==> src/rtl/mux_scan_pkg.sv <==
// Shared types and channel-search helpers for the 4-channel MUX scanner.
// Channel index i selects MUX input i+1 through {SELECTOR_1, SELECTOR_2}.
package mux_scan_pkg;

    typedef enum logic [1:0] {
        IDLE   = 2'd0,
        SETTLE = 2'd1,
        SAMPLE = 2'd2
    } state_t;

    typedef logic [1:0] ch_idx_t;

    localparam ch_idx_t CH_IN1 = 2'b00;
    localparam ch_idx_t CH_IN2 = 2'b01;
    localparam ch_idx_t CH_IN3 = 2'b10;
    localparam ch_idx_t CH_IN4 = 2'b11;

    typedef struct packed {
        logic    found;
        ch_idx_t idx;
    } ch_sel_t;

    // Lowest enabled channel strictly above idx; idx is returned unchanged if none.
    function automatic ch_sel_t next_enabled(input logic [3:0] mask, input ch_idx_t idx);
        ch_sel_t r;
        r.found = 1'b0;
        r.idx   = idx;
        for (int i = 3; i >= 0; i--) begin
            if (mask[i] && (i > int'(idx))) begin
                r.found = 1'b1;
                r.idx   = ch_idx_t'(i);
            end
        end
        return r;
    endfunction

    function automatic ch_sel_t first_enabled(input logic [3:0] mask);
        ch_sel_t r;
        if (mask[0]) begin
            r.found = 1'b1;
            r.idx   = CH_IN1;
        end else begin
            r = next_enabled(mask, CH_IN1);
        end
        return r;
    endfunction

endpackage

==> src/rtl/mux_majority_sampler.sv <==
// Counts MUX_OUT ones across a dwell window and produces the majority vote.
// The vote includes the current-cycle input so it is valid on the final sample cycle.
module mux_majority_sampler #(
    parameter int DWELL_CYCLES = 4
) (
    input  logic clk,
    input  logic rst_n,
    input  logic clr,
    input  logic en,
    input  logic din,
    output logic vote
);

    localparam int ONES_W = $clog2(DWELL_CYCLES + 1);
    localparam int SUM_W  = ONES_W + 2;

    logic [ONES_W-1:0] ones;
    logic [SUM_W-1:0]  total;

    // Strict majority: a tie resolves to 0.
    function automatic logic majority(input logic [SUM_W-1:0] n);
        return {n, 1'b0} > (SUM_W + 1)'(DWELL_CYCLES);
    endfunction

    always_ff @(posedge clk) begin
        if (!rst_n || clr) begin
            ones <= '0;
        end else if (en) begin
            ones <= ones + ONES_W'(din);
        end
    end

    always_comb begin
        total = SUM_W'(ones) + SUM_W'(din);
        vote  = majority(total);
    end

endmodule

==> src/rtl/mux_channel_scanner.sv <==
// Sequences the MUX selectors through enabled channels, settles, samples,
// majority-votes each channel and assembles a 4-bit frame per scan.
module mux_channel_scanner
    import mux_scan_pkg::*;
#(
    parameter int SETTLE_CYCLES = 1,
    parameter int DWELL_CYCLES  = 4
) (
    input  logic       CLK,
    input  logic       RST_N,
    input  logic       START,
    input  logic       CONTINUOUS,
    input  logic [3:0] CHANNEL_MASK,
    input  logic       MUX_OUT,
    output logic       SELECTOR_1,
    output logic       SELECTOR_2,
    output logic       SAMPLE_VALID,
    output logic [1:0] SAMPLE_CHANNEL,
    output logic       SAMPLE_BIT,
    output logic [3:0] FRAME,
    output logic       FRAME_VALID,
    output logic       BUSY
);

    localparam int CNT_MAX = (SETTLE_CYCLES > DWELL_CYCLES) ? SETTLE_CYCLES : DWELL_CYCLES;
    localparam int CNT_W   = $clog2(CNT_MAX + 1);

    localparam logic [CNT_W-1:0] SETTLE_LAST = CNT_W'(SETTLE_CYCLES - 1);
    localparam logic [CNT_W-1:0] DWELL_LAST  = CNT_W'(DWELL_CYCLES - 1);

    state_t           state;
    logic [CNT_W-1:0] cnt;
    logic [3:0]       mask_q;
    ch_idx_t          sel_q;
    logic [3:0]       frame_q;
    logic             sample_valid_q;
    ch_idx_t          sample_channel_q;
    logic             sample_bit_q;
    logic             frame_valid_q;
    logic             busy_q;

    ch_sel_t          next_ch;
    ch_sel_t          start_ch;
    logic [3:0]       frame_upd;
    logic             vote;

    mux_majority_sampler #(
        .DWELL_CYCLES(DWELL_CYCLES)
    ) u_sampler (
        .clk  (CLK),
        .rst_n(RST_N),
        .clr  (state != SAMPLE),
        .en   (state == SAMPLE),
        .din  (MUX_OUT),
        .vote (vote)
    );

    // Disabled channels are zeroed on every write so a mask change between
    // continuous frames cannot leave stale bits behind.
    always_comb begin
        next_ch          = next_enabled(mask_q, sel_q);
        start_ch         = first_enabled(CHANNEL_MASK);
        frame_upd        = frame_q & mask_q;
        frame_upd[sel_q] = vote;
    end

    always_ff @(posedge CLK) begin
        if (!RST_N) begin
            state            <= IDLE;
            cnt              <= '0;
            mask_q           <= '0;
            sel_q            <= CH_IN1;
            frame_q          <= '0;
            sample_valid_q   <= 1'b0;
            sample_channel_q <= CH_IN1;
            sample_bit_q     <= 1'b0;
            frame_valid_q    <= 1'b0;
            busy_q           <= 1'b0;
        end else begin
            sample_valid_q <= 1'b0;
            frame_valid_q  <= 1'b0;
            case (state)
                IDLE: begin
                    if (START && start_ch.found) begin
                        mask_q  <= CHANNEL_MASK;
                        frame_q <= '0;
                        sel_q   <= start_ch.idx;
                        cnt     <= '0;
                        busy_q  <= 1'b1;
                        state   <= SETTLE;
                    end
                end
                SETTLE: begin
                    if (cnt == SETTLE_LAST) begin
                        cnt   <= '0;
                        state <= SAMPLE;
                    end else begin
                        cnt <= cnt + 1'b1;
                    end
                end
                SAMPLE: begin
                    if (cnt == DWELL_LAST) begin
                        cnt              <= '0;
                        sample_valid_q   <= 1'b1;
                        sample_channel_q <= sel_q;
                        sample_bit_q     <= vote;
                        frame_q          <= frame_upd;
                        if (next_ch.found) begin
                            sel_q <= next_ch.idx;
                            state <= SETTLE;
                        end else begin
                            frame_valid_q <= 1'b1;
                            if (CONTINUOUS && start_ch.found) begin
                                mask_q <= CHANNEL_MASK;
                                sel_q  <= start_ch.idx;
                                state  <= SETTLE;
                            end else begin
                                if (CONTINUOUS) begin
                                    mask_q <= CHANNEL_MASK;
                                end
                                busy_q <= 1'b0;
                                state  <= IDLE;
                            end
                        end
                    end else begin
                        cnt <= cnt + 1'b1;
                    end
                end
                default: begin
                    busy_q <= 1'b0;
                    state  <= IDLE;
                end
            endcase
        end
    end

    assign SELECTOR_1     = sel_q[1];
    assign SELECTOR_2     = sel_q[0];
    assign SAMPLE_VALID   = sample_valid_q;
    assign SAMPLE_CHANNEL = sample_channel_q;
    assign SAMPLE_BIT     = sample_bit_q;
    assign FRAME          = frame_q;
    assign FRAME_VALID    = frame_valid_q;
    assign BUSY           = busy_q;

endmodule

==> config.mk <==
export PLATFORM = asap7
export DESIGN_NAME = mux_channel_scanner
export DESIGN_NICKNAME = d
export VERILOG_FILES = /design/src/rtl/mux_scan_pkg.sv /design/src/rtl/mux_majority_sampler.sv /design/src/rtl/mux_channel_scanner.sv
export SDC_FILE = /design/constraint.sdc
export NUM_CORES = 1
export LEC_CHECK = 0
export ABC_AREA = 1
export BUFFER_PORTS_ARGS = -buffer_cell BUFx2_ASAP7_75t_R
export CAP_MARGIN = 20
export CORE_MARGIN = 1
export CORE_UTILIZATION = 50
export CORNER = BC
export DETAILED_ROUTE_END_ITERATION = 8
export GPL_TIMING_DRIVEN = 0
export PLACE_DENSITY = 0.76
export SLEW_MARGIN = 0
export SYNTH_ARGS = -nofsm -noshare
export SYNTH_HDL_FRONTEND = slang
export SYNTH_SLANG_ARGS = --single-unit
==> constraint.sdc <==
# times in ps, capacitances in fF
create_clock -name CLK -period 218 [get_ports CLK]
set_input_delay 10.9 -clock CLK [delete_from_list [all_inputs] [get_ports CLK]]
set_output_delay 10.9 -clock CLK [all_outputs]
set_load 10 [all_outputs]
==> results of run 1 <==
-- where the power goes --
group	leakage, nW	switching [mW]	internal, mW
sequential	3.94	0.00557	0.176
combinational	11.1	0.0754	0.0363
clock	0.179	0.0554	0.0217
-- cells by family (layout without fill, tap and decap cells) --
logic type,count (synthesis),after routing
flip-flops,24,24
AND/OR/NAND/NOR,71,71
buffers and inverters,41,75
XOR/XNOR,1,1
AO/OA/AOI/OAI,52,52
-- worst max-delay path, delay by kind of cell (launching register included) --
kind                   cells  cell delay (ps)
and+or+nand+nor            4              111
AOI/OAI and AO/OA          1               10
buffers and inverters      1               16
DFF                        1               56
-- cell usage after synthesis, drive strengths merged --
cell type  instances
NOR3               1
OA21               6
AND2               6
AOI21             20
OR4                2
NAND3              8
AND3               6
AO21               9
DFFHQN            24
BUF                3
OAI21             16
NOR2              23
XOR2               1
OR3                2
NAND2             23
INV               38
AOI22              1
-- metrics by stage --
stage	instances	total power, mW	setup slack [ps]	TNS [ps]	cell area, um2
finish	271	0.370	10.3	0	25.9
global route	271	0.381	2.31	0	25.9
CTS	270	0.372	11.6	0	25.8
detailed placement	257	0.294	-1.72	-8.50	24.8
global placement	257	0.294	-0.107	-0.107	24.8
floorplan	189	0.278	15.9	0	22.0
-- flip-flops by register name (all words and copies together), names as in the netlist --
name,flops
FRAME,4
mask_q,4
sel_q,2
FRAME_VALID,1
BUSY,1
SAMPLE_VALID,1
u_sampler.ones,3
state,2
cnt,3
SAMPLE_CHANNEL,2
SAMPLE_BIT,1
-- timing repair --
item	CTS	global route
hold endpoints to repair	10	1
setup buffers	2	0
setup endpoints to repair	7	0
hold buffers	7	1
-- worst max path at each step --
stage                           from                endpoint  slack, ps  cells after the start
4_1_cts        state[1]$_SDFFE_PN0P_  mask_q[1]$_SDFFE_PN0P_         12                      6
3_3_place_gp   state[0]$_SDFFE_PN0P_   FRAME[2]$_SDFFE_PN0P_       -0.1                      7
3_5_place_dp   state[0]$_SDFFE_PN0P_   FRAME[2]$_SDFFE_PN0P_         -2                      7
2_1_floorplan  state[0]$_SDFFE_PN0P_   FRAME[0]$_SDFFE_PN0P_         16                      7
6_report       state[1]$_SDFFE_PN0P_  mask_q[1]$_SDFFE_PN0P_         10                      6
5_1_grt        state[1]$_SDFFE_PN0P_  mask_q[1]$_SDFFE_PN0P_          2                      6
-- cell type report --
type / count / area, um2
Timing Repair Buffer: 30 / 2.22
Sequential cell: 24 / 7.00
Tap cell: 48 / 1.40
Buffer: 3 / 0.219
Fill cell: 236 / 16.8
Clock inverter: 1 / 0.0729
Multi-Input combinational cell: 124 / 13.0
Inverter: 38 / 1.69
Clock buffer: 3 / 0.219
-- per-layer routing --
metal | share of wire | vias to the layer above
M4 | 0.083 | 14
M7 | 0 | -
M3 | 0.47 | 59
M2 | 0.41 | 811
M6 | 0 | 0
M5 | 0.030 | 0
M1 | - | 666
==> impl_metrics.json, run 1 <==
{
  "drt_wl_total_um": 363,
  "gp_congestion": 0.482,
  "die_area_um2": 74.4,
  "wl_m2_um": 149,
  "syn_avg_cell_area_um2": 0.116,
  "ant_nets": 0,
  "cp-start-kind": "flop",
  "grt_setup_unrepaired": "false",
  "final_max_slew_viol_count": 0,
  "yosys-top-cells-area": "DFFHQNx1 32%, AOI21x1 11%, NAND2x1 8.8%",
  "final_core_util": 0.606,
  "post-dp-hpwl_um": 288,
  "power.density_mw_per_mm2": 14300,
  "rows": 24,
  "yosys_warnings": 1,
  "synth_area_um2": 22.0,
  "m3_usage": 0.127,
  "skew_ps": 4.12,
  "setup_viol": 0,
  "busiest_layer": "M2",
  "detail_route.iter0.violations": 14,
  "grt_usage": 0.0655,
  "cp.arrival_ps": 235,
  "max_freq_mhz": 4810,
  "cts_tree": "built",
  "m2_usage": 0.150,
  "io_pins": 21,
  "synth_comb_area_leader": "simple AND/OR/NAND/NOR gates",
  "maxCapViolCount": 0,
  "hold_viol": 0,
  "synth_top_area_frac": 0.319,
  "reg2reg_to": "mask_q[1]$_SDFFE_PN0P_",
  "synthXorXnorAreaFrac": 0.00730,
  "hp-start": "CHANNEL_MASK[0]",
  "grt_max_degree": 15,
  "clock_sinks": 24,
  "max_stage_delay_ps": 56,
  "synthesis.nets": 198,
  "drc": 0,
  "relSlewSlack": 0.743,
  "r2r-start": "state[1]$_SDFFE_PN0P_",
  "wl_per_cell_um": 1.34,
  "core_um2": 42.7,
  "cp_cell_sequence": "INVx1 > NAND2x1 > NOR2x1 > NOR3x1 > NAND3x1 > AOI21x1",
  "hold_path_depth": 4,
  "cts_max_path_buffers": 2,
  "die_w_um": 8.63,
  "grt_pass1_wl_um": 642,
  "yosys_register_bits": 24,
  "antenna_cells": 0,
  "fin_crit_sh": 0.953,
  "viasPerCell": 5.72,
  "worstHoldEndpoint": "mask_q[0]$_SDFFE_PN0P_",
  "final_nets": 233,
  "die_h_um": 8.63,
  "clk_pin_slew_ps": 33,
  "min_path_type": "in -> reg",
  "synthSimpleGateAreaFrac": 0.325,
  "wl_m3_um": 171,
  "synth_cell_types": 21,
  "overflow": 0,
  "leakagePower_nw": 15.3,
  "layout_common_cells": "36 x INVx1, 34 x BUFx2, 24 x DFFHQNx1",
  "synth_compound_area_frac": 0.262,
  "final_common_cell": "INVx1",
  "ctsRootBufferMaster": "BUFx2",
  "tightest_slew_ps": 82.2,
  "critPathSlowestCell": "DFFHQNx1",
  "cts_resized": 0,
  "required_ps": 245,
  "portBuffers": 20,
  "clk-insertion-delay-late_ps": 38,
  "crit_fanout": 10,
  "worst-setup-path-type": "reg -> reg",
  "ir_drop_v": 0.00291,
  "end_kind": "flop",
  "status": "finished clean",
  "synth_top_area_cell": "DFFHQNx1",
  "cts_htree_levels": 1,
  "syn_inst": 189,
  "grt_pass1_vias": 1452,
  "drive_gt1_frac": 0.247,
  "syn_to_final_growth_pct": 17.8,
  "vias": 1550,
  "wl_m4_um": 30,
  "start_util": 0.514,
  "reg2reg_depth": 6,
  "detail_route.first_pass.iterations": 2,
  "rrSetupSlack_ps": 10,
  "whs_ps": 4.31,
  "synth_seq_area_share": 0.319,
  "m4_usage": 0.0201,
  "fin_crit_ps": 208,
  "cts_made_buffers": 3,
  "synthAdderAreaFrac": 0
}
(Power assumes the default switching activity.)
==> inputs of run 2 (changes only) <==
--- a/config.mk
+++ b/config.mk
@@ -17,4 +17,6 @@
 export SLEW_MARGIN = 0
 export SYNTH_ARGS = -nofsm -noshare
 export SYNTH_HDL_FRONTEND = slang
+export SYNTH_HIERARCHICAL = 1
+export SYNTH_MINIMUM_KEEP_SIZE = 0
 export SYNTH_SLANG_ARGS = --single-unit
==> run 2 against run 1 <==
Clock-buffer cell count grew 1. Via count shrank 7.8%. Largest cell class unchanged. Sequential cell count is the same. Global-route usage shrank 0.20 points. Register-to-register slack gained 14 ps. Die area shrank 0.56%. Largest power group unchanged. Final area shrank 2.0%. Synthesized cell count shrank 5.8%. Non-clock buffer count shrank 4. Setup slack gained 14 ps. Critical path type unchanged. Fmax grew 7.1%.
==> impl_metrics.json, run 2 <==
{
  "synth_most_common_cell": "INVx1",
  "clk_pin_slew_ps": 30,
  "yosys-top-cells-area": "DFFHQNx1 32%, AOI21x1 9.1%, OAI21x1 9.1%",
  "cp.arrival_ps": 223,
  "synth_seq_area_share": 0.321,
  "min_path_type": "in -> reg",
  "wl_m3_um": 169,
  "max_stage_delay_ps": 53,
  "critPathSlowestCell": "DFFHQNx1",
  "comb_power_share": 0.345,
  "drt_wl_total_um": 346,
  "cp-start-kind": "flop",
  "final_nets": 217,
  "final_max_slew_viol_count": 0,
  "detail_route.first_pass.iterations": 2,
  "portBuffers": 20,
  "dp_worst_setup_slack_ps": 21.6,
  "setup_viol": 0,
  "p_sw_mw": 0.152,
  "grt_pass1_vias": 1498,
  "fin_crit_sh": 0.890,
  "wl_m2_um": 133,
  "register_area_um2": 7.00,
  "skew_ps": 3.25,
  "synth_area_um2": 21.8,
  "vias": 1429,
  "crit_fanout": 11,
  "synth_cell_types": 25,
  "grt_pass1_wl_um": 617,
  "drive_gt1_frac": 0.357,
  "hold_viol": 0,
  "cp_cell_sequence": "NAND2x2 > INVx2 > BUFx3 > NAND2x2 > NOR3x2 > AND2x4 > NOR2x2",
  "tightest_slew_ps": 79.6,
  "grt_setup_unrepaired": "false",
  "wl_per_cell_um": 1.36,
  "die_h_um": 8.60,
  "postCtsSetupBuffers": 0,
  "cts_htree_levels": 1,
  "ir_drop_v": 0.00346,
  "yosys_register_bits": 24,
  "setup_tns_ps": 0,
  "leakagePower_nw": 15.2,
  "io_pins": 21,
  "syn_inst": 178,
  "start_util": 0.515,
  "detail_route.iter0.violations": 24,
  "synth_top_area_frac": 0.321,
  "grt_max_degree": 14,
  "synth_top_area_cell": "DFFHQNx1",
  "cts_tree": "built",
  "grt_usage": 0.0635,
  "ant_nets": 0,
  "synthesis.nets": 187,
  "power.density_mw_per_mm2": 16300,
  "nFillCells": 221,
  "overflow": 0,
  "p_int_mw": 0.260,
  "cts_made_buffers": 3,
  "maxCapViolCount": 0,
  "cts_hold_buf": 5,
  "yosys_warnings": 33,
  "die_area_um2": 74.0,
  "max_freq_mhz": 5160,
  "synthTopCellsByCount": "29 x INVx1, 24 x DFFHQNx1, 17 x AOI21x1, 17 x OAI21x1",
  "viasPerCell": 5.60,
  "layout_common_cells": "29 x INVx1, 29 x BUFx2, 24 x DFFHQNx1",
  "ys_async_sr_fraction": 0,
  "path_buf_inv": 2,
  "core_um2": 42.3,
  "wl_m4_um": 29,
  "clkPwrFrac": 0.195,
  "cts_resized": 0,
  "cts_max_path_buffers": 2,
  "syn_avg_cell_area_um2": 0.122,
  "required_ps": 247,
  "rows": 24,
  "antenna_cells": 0,
  "p_sw_frac": 0.369,
  "gp_congestion": 0.485,
  "clock_sinks": 24,
  "syn_to_final_growth_pct": 16.3,
  "die_w_um": 8.60,
  "sequentialPowerShare": 0.461,
  "fin_crit_ps": 194,
  "status": "finished clean",
  "worst-setup-path-type": "reg -> reg",
  "synth_flop_cell": "DFFHQNx1",
  "setup_ws_ps": 24.0,
  "end_kind": "flop",
  "drc": 0,
  "multiInputGateArea_um2": 12.9,
  "ctsRootBufferMaster": "BUFx2",
  "path_delay_family": "simple AND/OR/NAND/NOR gates",
  "post-dp-hpwl_um": 291,
  "crit_top_cell": "NAND2x2",
  "clk-insertion-delay-late_ps": 37,
  "relSlewSlack": 0.751
}
==> run 2: cell count changes after synthesis, moves of 4 or more <==
cell	previous run	this run
NAND3x1	7	3
NAND2x2	1	5
AO21x1	9	4
OA21x2	6	11
NAND2x1	22	14
NOR2x1	22	14
NOR2x2	1	7
INVx1	36	29
==> run 2: metrics by stage <==
step	hold WS (ps)	cells	area (um2)	utilization	power [mW]
finish	1.02	255	25.4	0.599	0.412
detailed placement	31.8	246	24.7	0.582	0.337
CTS	0.498	255	25.4	0.599	0.416
global route	0.980	255	25.4	0.599	0.426
global placement	31.3	246	24.7	0.582	0.335
floorplan	15.2	178	21.8	-	0.318
==> run 2: power groups by stage <==
stage / Sequential, mW / Clock (mW) / Combinational (mW)
2_1_floorplan: 0.196 / 0 / 0.122
3_3_place_gp: 0.196 / 0 / 0.139
3_5_place_dp: 0.197 / 0 / 0.141
4_1_cts: 0.190 / 0.0827 / 0.143
5_1_grt: 0.191 / 0.0867 / 0.148
6_report: 0.190 / 0.0802 / 0.142
==> run 2: cells by family (layout without fill, tap and decap cells) <==
group,after synthesis,in the layout,synth area share
DFF,24,24,0.321
buffers and inverters,37,66,0.0856
and+or+nand+nor,64,64,0.320
AOI/OAI and AO/OA,53,53,0.274
==> run 2: path summary, 6_finish.rpt <==
check | from | to | slack (ps) | depth (start not counted)
setup / recovery | state[0]$_SDFFE_PN0P_ | u_sampler/ones[2]$_SDFFE_PP0P_ | 24 | 7
hold / removal | CHANNEL_MASK[1] | mask_q[1]$_SDFFE_PN0P_ | 1 | 4
setup reg to reg | state[0]$_SDFFE_PN0P_ | u_sampler/ones[2]$_SDFFE_PP0P_ | 24 | 7
hold reg to reg | BUSY$_SDFFE_PN0P_ | BUSY$_SDFFE_PN0P_ | 45 | 3
==> run 2: metal layers <==
layer,up-vias,global-route usage,part of all wire
M7,-,0,0
M6,0,0,0
M5,0,0.0195,0.038
M4,10,0.0280,0.084
M3,49,0.126,0.49
M2,742,0.134,0.38
M1,628,-,-
==> run 2: layout make-up <==
class,count,area share
multi-input combinational,117,0.510
sequential,24,0.276
timing repair buffer,25,0.0719
inverter,33,0.0592
tap,48,0.0552
buffer,4,0.0144
clock buffer,4,0.0132
==> run 2: worst min-delay path: stages <==
cell,delay [ps]
BUFx2,10
BUFx2,14
OAI21x1,10
NOR2x2,6
